`config.mk`:
```
export PLATFORM = asap7
export DESIGN_NAME = mem_dump_unit
export DESIGN_NICKNAME = d
export VERILOG_FILES = /design/src/rtl/mem_dump_pkg.sv /design/src/rtl/mem_dump_unit_word_byte_serializer.sv /design/src/rtl/mem_dump_unit.sv
export SDC_FILE = /design/constraint.sdc
export NUM_CORES = 1
export LEC_CHECK = 0
export ABC_CLOCK_PERIOD_IN_PS = 330
export BUFFER_PORTS_ARGS = -buffer_cell BUFx3_ASAP7_75t_R
export CORE_ASPECT_RATIO = 1.1
export CORE_MARGIN = 1
export CORE_UTILIZATION = 54
export CORNER = TC
export DETAILED_ROUTE_END_ITERATION = 8
export PLACE_DENSITY = 0.83
export SYNTH_ARGS = -nofsm -noshare
export SYNTH_HDL_FRONTEND = slang
export SYNTH_SLANG_ARGS = --single-unit
```
`constraint.sdc`:
```
# times in ps, capacitances in fF
create_clock -name clk -period 330 [get_ports clk]
set_clock_uncertainty 20 [all_clocks]
set_input_delay 66 -clock clk [delete_from_list [all_inputs] [get_ports clk]]
set_output_delay 66 -clock clk [all_outputs]
set_load 5 [all_outputs]
```
`src/rtl/mem_dump_pkg.sv`:
```
// Shared debug-dump definitions: FSM encoding and byte order.
// Used by the memory and register-file dump blocks.
package mem_dump_pkg;

    typedef enum logic [2:0] {
        ST_IDLE    = 3'd0,
        ST_ADDR    = 3'd1,
        ST_CAPTURE = 3'd2,
        ST_SEND    = 3'd3,
        ST_WAIT_TX = 3'd4,
        ST_DONE    = 3'd5
    } dump_state_e;

    localparam int BYTES_PER_WORD = 4;
    localparam int BYTE_IDX_W     = 2;

    // Debug byte order is MSB first: index 0 is bits [31:24].
    function automatic logic [7:0] dbg_byte_sel(
        input logic [31:0]           word,
        input logic [BYTE_IDX_W-1:0] idx
    );
        logic [7:0] b;
        unique case (idx)
            2'd0:    b = word[31:24];
            2'd1:    b = word[23:16];
            2'd2:    b = word[15:8];
            default: b = word[7:0];
        endcase
        return b;
    endfunction

endpackage

```
`src/rtl/mem_dump_unit_word_byte_serializer.sv`:
```
// Captures one 32-bit word and presents it one byte at a time.
// Shared with the register-file dumper.
module word_byte_serializer
    import mem_dump_pkg::*;
(
    input  logic        clk,
    input  logic        rst,
    input  logic        i_load,
    input  logic [31:0] i_word,
    input  logic        i_next,
    output logic [7:0]  o_byte,
    output logic        o_last
);

    logic [31:0]           word_q, word_d;
    logic [BYTE_IDX_W-1:0] idx_q, idx_d;

    localparam logic [BYTE_IDX_W-1:0] LAST_IDX =
        BYTE_IDX_W'(BYTES_PER_WORD - 1);

    always_comb begin
        word_d = word_q;
        idx_d  = idx_q;
        if (i_load) begin
            word_d = i_word;
            idx_d  = '0;
        end else if (i_next) begin
            idx_d = idx_q + 1'b1;
        end
    end

    always_ff @(posedge clk or posedge rst) begin
        if (rst) begin
            word_q <= '0;
            idx_q  <= '0;
        end else begin
            word_q <= word_d;
            idx_q  <= idx_d;
        end
    end

    assign o_byte = dbg_byte_sel(word_q, idx_q);
    assign o_last = (idx_q == LAST_IDX);

endmodule

```
`src/rtl/mem_dump_unit.sv`:
```
// Walks data memory through its debug port and streams every
// word MSB-first to the debug UART transmitter.
module mem_dump_unit
    import mem_dump_pkg::*;
#(
    parameter int MEM_DEPTH = 32,
    parameter int DATA_W    = 32
) (
    input  logic              clk,
    input  logic              rst,
    input  logic              i_start,
    input  logic [DATA_W-1:0] i_mem_data,
    input  logic              i_tx_done,
    output logic              o_debug_on,
    output logic [31:0]       o_mem_addr,
    output logic [7:0]        o_tx_data,
    output logic              o_tx_start,
    output logic              o_busy,
    output logic              o_done
);

    localparam int CNT_W =
        (MEM_DEPTH > 1) ? $clog2(MEM_DEPTH) : 1;
    localparam logic [CNT_W-1:0] LAST_CNT =
        CNT_W'(MEM_DEPTH - 1);

    dump_state_e      state_q, state_d;
    logic [CNT_W-1:0] cnt_q, cnt_d;
    logic             debug_on_q, debug_on_d;
    logic [31:0]      mem_addr_q, mem_addr_d;
    logic             tx_start_q, tx_start_d;
    logic             busy_q, busy_d;
    logic             done_q, done_d;

    logic ser_load;
    logic ser_next;
    logic ser_last;

    // Memory data registered on the ADDR-cycle negedge is
    // latched on the edge that leaves ADDR.
    always_comb begin
        state_d  = state_q;
        cnt_d    = cnt_q;
        ser_load = 1'b0;
        ser_next = 1'b0;
        unique case (state_q)
            ST_IDLE: begin
                if (i_start) begin
                    state_d = ST_ADDR;
                    cnt_d   = '0;
                end
            end
            ST_ADDR: begin
                state_d  = ST_CAPTURE;
                ser_load = 1'b1;
            end
            ST_CAPTURE: state_d = ST_SEND;
            ST_SEND:    state_d = ST_WAIT_TX;
            ST_WAIT_TX: begin
                if (i_tx_done) begin
                    if (!ser_last) begin
                        ser_next = 1'b1;
                        state_d  = ST_SEND;
                    end else if (cnt_q < LAST_CNT) begin
                        cnt_d   = cnt_q + 1'b1;
                        state_d = ST_ADDR;
                    end else begin
                        state_d = ST_DONE;
                    end
                end
            end
            ST_DONE: state_d = ST_IDLE;
            default: state_d = ST_IDLE;
        endcase
    end

    always_comb begin
        debug_on_d = (state_d == ST_ADDR)    ||
                     (state_d == ST_CAPTURE) ||
                     (state_d == ST_SEND)    ||
                     (state_d == ST_WAIT_TX);
        mem_addr_d = (state_d == ST_IDLE) ? 32'd0
                                          : 32'(cnt_d);
        tx_start_d = (state_d == ST_SEND);
        busy_d     = (state_d != ST_IDLE);
        done_d     = (state_d == ST_DONE);
    end

    always_ff @(posedge clk or posedge rst) begin
        if (rst) begin
            state_q    <= ST_IDLE;
            cnt_q      <= '0;
            debug_on_q <= 1'b0;
            mem_addr_q <= '0;
            tx_start_q <= 1'b0;
            busy_q     <= 1'b0;
            done_q     <= 1'b0;
        end else begin
            state_q    <= state_d;
            cnt_q      <= cnt_d;
            debug_on_q <= debug_on_d;
            mem_addr_q <= mem_addr_d;
            tx_start_q <= tx_start_d;
            busy_q     <= busy_d;
            done_q     <= done_d;
        end
    end

    word_byte_serializer u_ser (
        .clk    (clk),
        .rst    (rst),
        .i_load (ser_load),
        .i_word (i_mem_data[31:0]),
        .i_next (ser_next),
        .o_byte (o_tx_data),
        .o_last (ser_last)
    );

    assign o_debug_on = debug_on_q;
    assign o_mem_addr = mem_addr_q;
    assign o_tx_start = tx_start_q;
    assign o_busy     = busy_q;
    assign o_done     = done_q;

endmodule

```
Word-level counts from Yosys, hierarchy flattened --
Index checks and enable logic that the tools add are counted.
Cells by class: add/subtract/negate cells 2, magnitude comparators 1, equal/unequal tests 12, muxes and demuxes 18, reductions and logical operators 8
Operators by type and width (count):
- two-way mux 5 bit | 5
- one-hot mux 8 bit (3 select lines) | 1
- one-hot mux 3 bit (5 select lines) | 1
- equality test 3 x 2 -> 1 bit, second input constant | 4
- two-way mux 3 bit | 4
- one-hot mux 5 bit (2 select lines) | 1
- equality test 3 bit, second input constant | 3
- equality test 3 x 1 -> 1 bit, second input constant | 2
- zero test 3 bit | 2
- adder 5 x 1 -> 5 bit, second input constant | 1
- < comparator 5 bit, second input constant | 1
- equality test 2 bit, second input constant | 2
- two-way mux 1 bit | 4
- two-way mux 2 bit | 2
- logical OR 1 bit | 3
- nonzero test 3 bit | 1
- adder 2 x 1 -> 2 bit, second input constant | 1
- equality test 2 x 1 -> 1 bit, second input constant | 1
- zero test 2 bit | 1
- nonzero test 2 bit | 1
Word-level totals: bits in registers 51, output and inout bits 44, logic and storage cells 50

Depth between registers and ports, before layout --
Gate-level depths: netlist of run 1.
depth in word-level cells 9, depth in mapped cells 6

By module --
A second synthesis of run 1 with hierarchy kept.
Unflattened totals: cell total of the unflattened synthesis 304, area, all modules 41.772 sq um
By module, submodules not included:
- word_byte_serializer | instances 1, cells an instance 177, area an instance 25.617 sq um, seq. area each 12.889 sq um
- mem_dump_unit | instances 1, cells an instance 127, area an instance 16.155 sq um, seq. area each 6.444 sq um

Worst setup path before layout of run 1 --
OpenSTA, ideal clock, no wires.
path kind flip-flop to flip-flop, start point reg state_q[1], end point reg mem_addr_q[0] (netlist: o_mem_addr[0]), data arrival time 263.1 ps, data required time 301.6 ps, setup slack 38.6 ps, cell stages (with the launch flop) 7, period minus slack after synthesis 291.4 ps, cell sequence DFFASRHQNx1 > NAND2x2 > NOR2x1 > AO221x1 > BUFx2 > OR2x2 > OA21x2
Between the ends: cells in the longest elaborated chain, start to end 4, elaborated cells on any way between the ends 11
RTL lines:
- from (decl) | line mem_dump_unit.sv:27 | dump_state_e state_q, state_d;
- from (signal assigned) | line mem_dump_unit.sv:99 | state_q <= state_d;
- equality test 3 bit, or another cell as far along | line mem_dump_unit.sv:46 | unique case (state_q)
- one-hot mux 3 bit (5 select lines) (*) | line mem_dump_unit.sv:46
- via state_d[1] | line mem_dump_unit.sv:27
- zero test 3 bit (*) | line mem_dump_unit.sv:82 | mem_addr_d = (state_d == ST_IDLE) ? 32'd0
- two-way mux 5 bit (*) | line mem_dump_unit.sv:82
- via mem_addr_d[0] | line mem_dump_unit.sv:30 | logic [31:0] mem_addr_q, mem_addr_d;
- to (signal assigned) | line mem_dump_unit.sv:102 | mem_addr_q <= mem_addr_d;
- to (decl) | line mem_dump_unit.sv:30
The timed path passes the listed nets; every way through them passes the cells marked *. A chain may end at the register's enable or synchronous reset.

Worst setup path after layout of run 1 --
start point reg u_ser.idx_q[1], end point out o_tx_data[2]
Between the ends: cells in the longest elaborated chain, start to end 2, elaborated cells on any way between the ends 4
RTL lines:
- from (decl) | line mem_dump_unit_word_byte_serializer.sv:16 | logic [BYTE_IDX_W-1:0] idx_q, idx_d;
- from (signal assigned) | line mem_dump_unit_word_byte_serializer.sv:38 | idx_q <= idx_d;
- equality test 2 bit, or another cell as far along | line mem_dump_pkg.sv:23 | unique case (idx)
- one-hot mux 8 bit (3 select lines) (*) | line mem_dump_pkg.sv:23
- to (decl) | line mem_dump_unit.sv:16 | output logic [7:0] o_tx_data,
Mark *: on every way between the ends. The rest lies on a longest branch, timed or not.

==> results of run 1 <==
-- sequential cells by signal (all words and copies together), names as in the netlist --
name	count
cnt_q	5
o_done	1
o_tx_start	1
o_debug_on	1
state_q	3
o_mem_addr	5
u_ser.word_q	32
o_busy	1
u_ser.idx_q	2
-- synthesized netlist by cell type, types with 2 or more instances --
cell         number
DFFASRHQNx1      51
BUFx2            41
OA21x2           41
NAND2x1          35
INVx1            28
AO21x1           14
OR3x1            14
OR2x2            13
OA211x2          10
OAI21x1           8
AND2x2            5
AND3x1            3
AOI21x1           3
NOR2x1            3
AND4x1            2
NOR3x1            2
OAI22x1           2
OR5x1             2
-- path summary, 6_finish.rpt --
kind                             startpoint          endpoint  slack, ps  cells after the start
setup / recovery             u_ser.idx_q[1]      o_tx_data[2]        -20                      5
hold / removal                          rst        state_q[1]          6                      2
setup reg to reg             u_ser.idx_q[1]            o_busy          3                      7
hold reg to reg            u_ser.word_q[14]  u_ser.word_q[14]         47                      2
max in group asynchronous               rst    u_ser.idx_q[0]        203                      3
min in group clk                  i_tx_done        o_debug_on         16                      3
-- cell type report --
cell class | count | share of cell area
Clock buffer | 8 | 0.0140
Tie cell | 78 | 0.0670
Inverter | 29 | 0.0264
Timing Repair Buffer | 93 | 0.158
Sequential cell | 51 | 0.380
Multi-Input combinational cell | 163 | 0.317
Tap cell | 66 | 0.0378
-- placed cells by master (no fill, tap or decap), types with 13 or more instances in the layout --
cell type and n:
AO21x1 14, BUFx2 31, BUFx3 65, DFFASRHQNx1 51
INVx1 26, NAND2x1 35, OA21x2 41, OR2x2 13
OR3x1 14, TIEHIx1 51, TIELOx1 27
-- power breakdown --
part           leakage [nW]  total (mW)  internal, mW  switching, mW
combinational          27.1       0.553         0.266          0.287
clock                 0.784      0.0888        0.0341         0.0548
sequential             8.88       0.324         0.272         0.0520
-- timing repair --
item,4_1_cts,5_1_grt
setup buffers,3,2
resized for setup,2,3
endpoints found under the hold margin,6,18
hold buffers,6,18
cloned,1,1
setup endpoints to repair,8,10
pin swaps,0,4
-- metal layers --
metal | GRT usage | vias up
M4 | 0.0333 | 60
M3 | 0.172 | 220
M5 | 0.0345 | 0
M2 | 0.173 | 1571
M6 | 0 | 0
M7 | 0 | -
M1 | - | 1110
-- stage by stage --
step	area [µm²]	util	power (mW)
2_1_floorplan	43.4	-	0.768
3_3_place_gp	47.8	0.658	0.864
3_5_place_dp	47.8	0.658	0.868
4_1_cts	49.3	0.679	0.960
5_1_grt	50.9	0.701	1.00
6_report	50.9	0.701	0.966
-- critical path, delay by kind of cell (launching register included) --
family,cells,cell delay (ps)
buf+inv,2,56
simple gates,1,10
compound gates,2,59
flops,1,80
-- cells by family (layout without fill, tap and decap cells) --
kind of cell,after synthesis,count (layout),synth area share
DFF,51,51,0.482
buffers and inverters,72,130,0.112
AOI/OAI and AO/OA,81,81,0.216
and+or+nand+nor,82,82,0.187
other,2,78,0.00218
==> impl_metrics.csv, run 1 <==
group,metric,value,unit
sta,fin_crit_sh,1.06,
synth,yosysWarnings,1,
critical_path,crit_slowest_cell,"DFFASRHQNx1",
place,place_inst,449,
cts,clockBufferDepth,2,
critical_path,start_kind,"flip-flop",
sta,relSlewSlack,0.634,
sta,rsz0062_at_grt,"true",
pwr,p_leak,36.8,nW
cts,cts.sinks,51,
drt,wl_m3,414,µm
sta,hold_violations,0,
final_layout,fillCellCount,386,
cts,clk_pin_slew,45,ps
synth,yosysSeqAreaShare,0.482,
flow_run,cap_viol_max_count,0,
synth,yosys.cell_types.count,29,
synth,synth_top_area_share,0.482,
drt,routed_wl,790,µm
sta,worst_pin_slew,117,ps
floorplanning,num_io_pins,80,
min_path,hp-class,"input pin to async pin",
drt,wl_m4,84,µm
floorplanning,fp.dieW,10.2,µm
synth,async_reset_ff_frac,1.00,
floorplanning,initial_core_util,0.552,
drt,drtIter0Drc,37,
place,numPortBuffers,52,
critical_path,cp_max_fo,6,
sta,timing.fmax,2860,MHz
drt,vias,2961,
outcome,outcome,"finished, violations left",
drt,routed.top_layer,"M5",
global_routing,grt_pass1_wl,1.21,mm
critical_path,cp.required,244,ps
pwr,ir_drop,0.00419,V
global_routing,overflow,0,
cts,clock_latency,57,ps
synth,ys_ff_latch,51,
floorplanning,die_y,11.0,µm
drt,drc,0,
critical_path,end_kind,"primary output",
critical_path,crit_path_frequent_cell,"BUFx3",
final_layout,layout-drive-gt1-share,0.415,
critical_path,crit_arrival,264,ps
sta,drv_slew,0,
synth,synthCells,288,
outcome,violations,"setup timing",
final_layout,ff_latch_area,19.3,µm²
sta,whs,6.38,ps
cts,root_buffer,"BUFx2",
sta,worst_slack,-20.0,ps
sta,finalCriticalPeriod,350,ps
final_layout,syn_to_final_growth,27.0,%
final_layout,nets,457,
drt,first_pass_iters,3,
drt,drt-m2-wl,242,µm
place,hpwl,565,µm
synth,synthTopCellsByArea,"DFFASRHQNx1 48%, OA21x2 10%, NAND2x1 7.6%",
sta,tns,-145,ps
floorplanning,die_area,113,µm²
synth,synth_top_area_cell,"DFFASRHQNx1",
pwr,pwr_density_cell,19000,mW/mm²
critical_path,worstPathCellList,"BUFx3, NAND2x1, OA211x2, AO21x1, BUFx3",
final_layout,antenna_cells,0,
final_layout,stdcell_count,488,
critical_path,cpPeakStageDelay,80,ps
sta,finalSetupViolations,8,
floorplanning,rows,33,
floorplanning,coreArea,72.7,µm²
global_routing,grt_use_total,0.0840,
synth,synth_area,40.1,µm²
drt,via_per_inst,6.07,
critical_path,crit_type,"flip-flop to primary output",
drt,ant_nets,0,
synth,syn_avg_cell_area,0.139,µm²
cts,cts_tree,"done",
drt,wire_per_inst,1.62,µm
place,gp_congestion,0.570,
place,post-place-ws,41.2,ps
cts,cts_made_buffers,5,
final_layout,multi_input_area,16.2,µm²
global_routing,grt_pass1_vias,2606,
synth,synth_flop_cell,"DFFASRHQNx1",
global_routing,grt_max_degree,28,
cts,htreeDepth,2,
(Power assumes the default switching activity.)
==> run 2: changes to the inputs <==
- CORE_UTILIZATION: 54 -> 55
- CTS_CLUSTER_SIZE: unset -> 40
- SYNTH_HIERARCHICAL: unset -> 1
- SYNTH_MINIMUM_KEEP_SIZE: unset -> 0
==> impl_metrics.csv, run 2 <==
group,metric,value,unit
final_layout,regMostFlops,"u_ser/word_q",
final_layout,largest_reg_flops,32,
place,numPortBuffers,52,
synth,yosys.cell_types.count,34,
critical_path,start_kind,"flip-flop",
synth,ys_ff_latch,51,
critical_path,startpoint,"u_ser/idx_q[0]",
cts,cts_tree,"done",
critical_path,r2r_setup_slack,10,ps
sta,worst_pin_slew,139,ps
cts,htreeDepth,2,
synth,synthCells,304,
floorplanning,num_io_pins,80,
critical_path,end_kind,"primary output",
place,post-place-ws,28.5,ps
critical_path,cp_max_fo,17,
final_layout,syn_to_final_growth,26.7,%
floorplanning,coreArea,73.6,µm²
synth,yosysSeqAreaShare,0.463,
pwr,power,1.01,mW
sta,worst_slack,-17.8,ps
place,hpwl,576,µm
pwr,ir_drop,0.00782,V
sta,whs,12.9,ps
global_routing,grt_use_total,0.0826,
final_layout,stdcell_area,52.9,µm²
sta,hold_violations,0,
sta,relSlewSlack,0.566,
cts,cts_made_buffers,5,
drt,vias,2945,
synth,synth_most_common_cell,"DFFASRHQNx1",
synth,synth_common_cells,"51 x DFFASRHQNx1, 44 x NAND2x1, 39 x INVx1, 37 x BUFx2, 32 x OA21x2",
pwr,pwr_density_cell,19200,mW/mm²
synth,synth_top_area_cell,"DFFASRHQNx1",
synth,synth_area,41.8,µm²
final_layout,antenna_cells,0,
global_routing,grt_pass1_vias,2831,
drt,via_per_inst,5.77,
final_layout,final_util,0.719,
sta,fin_crit_sh,1.05,
sta,tns,-127,ps
critical_path,crit_type,"flip-flop to primary output",
critical_path,cp.required,244,ps
synth,async_reset_ff_frac,1.00,
final_layout,nets,479,
final_layout,layout-drive-gt1-share,0.383,
floorplanning,initial_core_util,0.567,
cts,root_buffer,"BUFx2",
floorplanning,fp.dieW,10.3,µm
global_routing,grt_max_degree,36,
sta,drv_slew,0,
synth,yosysWarnings,33,
flow_run,cap_viol_max_count,0,
synth,synth_top_area_share,0.463,
synth,syn_avg_cell_area,0.137,µm²
drt,first_pass_iters,3,
place,place_inst,464,
sta,finalSetupViolations,8,
place,gp_congestion,0.519,
final_layout,stdcell_count,510,
cts,clockBufferDepth,2,
critical_path,r2r_end,"o_mem_addr[1]",
critical_path,rr_worst_depth,8,
floorplanning,die_y,11.1,µm
critical_path,crit_arrival,262,ps
min_path,hp-class,"input pin to async pin",
global_routing,grt_pass1_wl,1.25,mm
final_layout,most-common-layout-cells,"62 x BUFx3, 51 x DFFASRHQNx1, 51 x TIEHIx1",
critical_path,r2r_start,"u_ser/idx_q[0]",
floorplanning,rows,33,
outcome,violations,"setup timing",
drt,ant_nets,0,
sta,finalCriticalPeriod,348,ps
cts,clock_latency,58,ps
sta,rsz0062_at_grt,"true",
synth,synthTopCellsByArea,"DFFASRHQNx1 46%, NAND2x1 9.2%, OA21x2 7.8%",
place,placed_area,48.8,µm²
sta,timing.fmax,2870,MHz
global_routing,overflow,0,
drt,drtIter0Drc,77,
final_layout,final_common_cell,"BUFx3",
outcome,outcome,"finished, violations left",
cts,cts.sinks,51,
cts,clk_pin_slew,49,ps
drt,routed_wl,765,µm
drt,drc,0,
drt,wire_per_inst,1.50,µm
floorplanning,die_area,115,µm²
pwr,p_leak,39.2,nW
synth,synth_flop_cell,"DFFASRHQNx1",
-- run 2: logic make-up after synthesis --
family	share of synthesized area
AND/OR/NAND/NOR	0.205
buffers and inverters	0.139
AO/OA/AOI/OAI	0.182
flip-flops	0.463
other	0.00314
XOR/XNOR	0.00768
-- run 2: cell type report --
class                   count  area [µm²]
tie cells                  78        3.41
well taps                  66        1.92
inverters                  39        1.72
fillers                   396        20.7
flip-flops and latches     51        19.3
multi-input cells         165        16.5
clock inverters             1      0.0729
repair buffers            103        9.19
clock buffers               7       0.744
-- run 2: worst max-delay path, stage by stage, from the launching register on --
cell and delay (ps):
DFFASRHQNx1 68, BUFx6f 26, BUFx6f 26, OA211x2 34, AO21x1 25, BUFx3 25
-- run 2: worst max-delay path by stage --
stage | endpoint | slack (ps) | depth (start not counted)
after floorplan | o_mem_addr[2] | 0.7 | 9
after detailed placement | o_mem_addr[1] | 29 | 5
after global placement | o_mem_addr[1] | 31 | 5
after CTS | o_tx_data[3] | -16 | 5
final | o_tx_data[3] | -18 | 5
after global routing | o_tx_data[2] | -27 | 6
-- run 2: repair_timing --
action,4_1_cts,5_1_grt
hold buffers,15,17
cloned,3,0
setup endpoints to repair,8,8
setup buffers,3,0
pin swaps,0,0
endpoints found under the hold margin,15,17
gates resized for setup,14,1
-- run 2: power breakdown --
group | switching [mW] | internal (mW) | leakage [nW]
clock network | 0.0568 | 0.0396 | 0.964
registers | 0.0563 | 0.272 | 8.91
logic | 0.302 | 0.288 | 29.3
total | 0.415 | 0.600 | 39.2
-- run 2: layer usage --
layer,global-route usage,wire [µm],vias up,share of wire
M6,0,0,0,0
M4,0.0215,65,66,0.085
M1,-,-,1144,-
M5,0.0365,55,0,0.072
M3,0.184,405,209,0.53
M2,0.160,239,1526,0.31
M7,0,0,-,0
==> run 3: changes to the inputs <==
- BUFFER_PORTS_ARGS: -buffer_cell BUFx3_ASAP7_75t_R -> unset
- DONT_BUFFER_PORTS: unset -> 1
- PLACE_DENSITY: 0.83 -> 0.74
==> impl_metrics.csv, run 3 (synthesized netlist as in run 2, its figures left out) <==
group,metric,value,unit
critical_path,r2r_end,"o_mem_addr[1]",
critical_path,start_kind,"flip-flop",
final_layout,final_common_cell,"BUFx2",
pwr,seqPwrFrac,0.339,
final_layout,stdcell_count,491,
cts,cts_made_buffers,5,
floorplanning,num_io_pins,80,
critical_path,crit_arrival,250,ps
critical_path,rr_worst_depth,8,
sta,tns,-34.5,ps
critical_path,worstPathCellList,"BUFx6f, BUFx4f, NAND2x1, OA211x2, AO21x2",
critical_path,crit_slowest_cell,"DFFASRHQNx1",
floorplanning,fp.dieW,10.3,µm
critical_path,r2r_setup_slack,8,ps
min_path,worstHoldStart,"i_mem_data[27]",
floorplanning,coreArea,73.6,µm²
floorplanning,rows,33,
sta,drv_slew,0,
sta,finalSetupViolations,8,
drt,vias,2850,
min_path,hp-class,"input pin to flip-flop",
cts,cts.sinks,51,
pwr,comb_power_share,0.565,
global_routing,overflow,0,
drt,ant_nets,0,
final_layout,syn_to_final_growth,21.6,%
sta,rsz0062_at_grt,"true",
final_layout,nets,460,
drt,routed_wl,775,µm
outcome,violations,"setup timing",
critical_path,cp.required,244,ps
place,hpwl,572,µm
cts,clock_latency,58,ps
floorplanning,die_y,11.1,µm
final_layout,antenna_cells,0,
floorplanning,die_area,115,µm²
global_routing,grt_use_total,0.0793,
place,placed_area,44.2,µm²
critical_path,path_delay_family,"compound AO/OA/AOI/OAI gates",
floorplanning,initial_core_util,0.567,
global_routing,grt_pass1_wl,1.17,mm
pwr,clockPowerShare,0.096,
drt,drc,0,
critical_path,crit_type,"flip-flop to primary output",
pwr,p_sw,0.406,mW
pwr,p_leak,35.9,nW
cts,clk_pin_slew,45,ps
cts,root_buffer,"BUFx2",
place,post-place-ws,25.7,ps
critical_path,r2r_start,"u_ser/idx_q[0]",
flow_run,cap_viol_max_count,0,
place,numPortBuffers,0,
final_layout,final_util,0.690,
pwr,pwr_density_cell,19100,mW/mm²
pwr,power,0.971,mW
critical_path,end_kind,"primary output",
final_layout,fillCellCount,415,
cts,cts_tree,"done",
sta,worst_pin_slew,140,ps
outcome,outcome,"finished, violations left",
sta,finalCriticalPeriod,336,ps
drt,via_per_inst,5.80,
pwr,power.internal,0.565,mW
final_layout,layout-drive-gt1-share,0.372,
drt,first_pass_iters,4,
place,place_inst,413,
pwr,switching_share,0.418,
critical_path,cp_max_fo,5,
sta,worst_slack,-6.30,ps
sta,hold_violations,0,
critical_path,critPathBufInv,2,
global_routing,grt_max_degree,36,
min_path,min_to,"u_ser/word_q[27]",
min_path,holdPathStages,2,
final_layout,most-common-layout-cells,"66 x BUFx2, 51 x DFFASRHQNx1, 51 x TIEHIx1",
sta,timing.fmax,2970,MHz
place,gp_congestion,0.531,
final_layout,stdcell_area,50.8,µm²
cts,htreeDepth,2,
sta,relSlewSlack,0.561,
cts,clockBufferDepth,2,
drt,wire_per_inst,1.58,µm
pwr,ir_drop,0.00642,V
final_layout,regMostFlops,"u_ser/word_q",
sta,whs,4.22,ps
drt,drtIter0Drc,72,
global_routing,grt_pass1_vias,2601,
final_layout,largest_reg_flops,32,
critical_path,cpPeakStageDelay,67,ps
sta,fin_crit_sh,1.02,
## run 3: power groups by stage
stage	sequential [mW]	clock [mW]	combinational, mW
6_report	0.329	0.0932	0.549
2_1_floorplan	0.326	0	0.487
4_1_cts	0.330	0.0953	0.517
3_3_place_gp	0.336	0	0.478
5_1_grt	0.333	0.100	0.573
3_5_place_dp	0.337	0	0.483
## run 3: how the worst max path moves through the flow
stage | cells after the start | start | slack [ps] | end
floorplan | 9 | u_ser/idx_q[0] | 0.7 | o_mem_addr[2]
global placement | 5 | cnt_q[0] | 31 | o_mem_addr[3]
detailed placement | 5 | cnt_q[0] | 26 | o_mem_addr[2]
CTS | 4 | u_ser/idx_q[0] | -10 | o_tx_data[5]
global route | 5 | u_ser/idx_q[0] | -13 | o_tx_data[1]
finish | 5 | u_ser/idx_q[0] | -6 | o_tx_data[3]
## run 3: area by class of cell
cell class                      count  area (µm²)  area share
Clock buffer                        7       0.714      0.0141
Clock inverter                      1      0.0875     0.00172
Inverter                           39        1.75      0.0344
Multi-Input combinational cell    165        16.6       0.327
Sequential cell                    51        19.3       0.380
Tap cell                           66        1.92      0.0379
Tie cell                           78        3.41      0.0671
Timing Repair Buffer               84        6.98       0.137
## run 3: repair_timing
action / in CTS / in global routing
cloned: 0 / 3
endpoints found under the hold margin: 57 / 22
resized for setup: 14 / 8
pin swaps: 0 / 2
endpoints found under the setup margin: 8 / 13
hold buffers: 39 / 22
setup buffers: 2 / 4
## run 3: worst reg2reg max path, stage delays in order (launching register included)
cell         delay, ps
DFFASRHQNx1         68
BUFx6f              26
BUFx3               20
NOR2x1              19
INVx1               16
OR4x1               52
NAND3x2             21
AO221x2             39
AND2x4              26
## run 3: metal layers
layer  track usage  wire, µm  vias up
M7               0         0        -
M6               0         0        0
M5          0.0383        49        0
M4          0.0267        70       56
M3           0.164       403      200
M2           0.160       251     1488
M1               -         -     1106
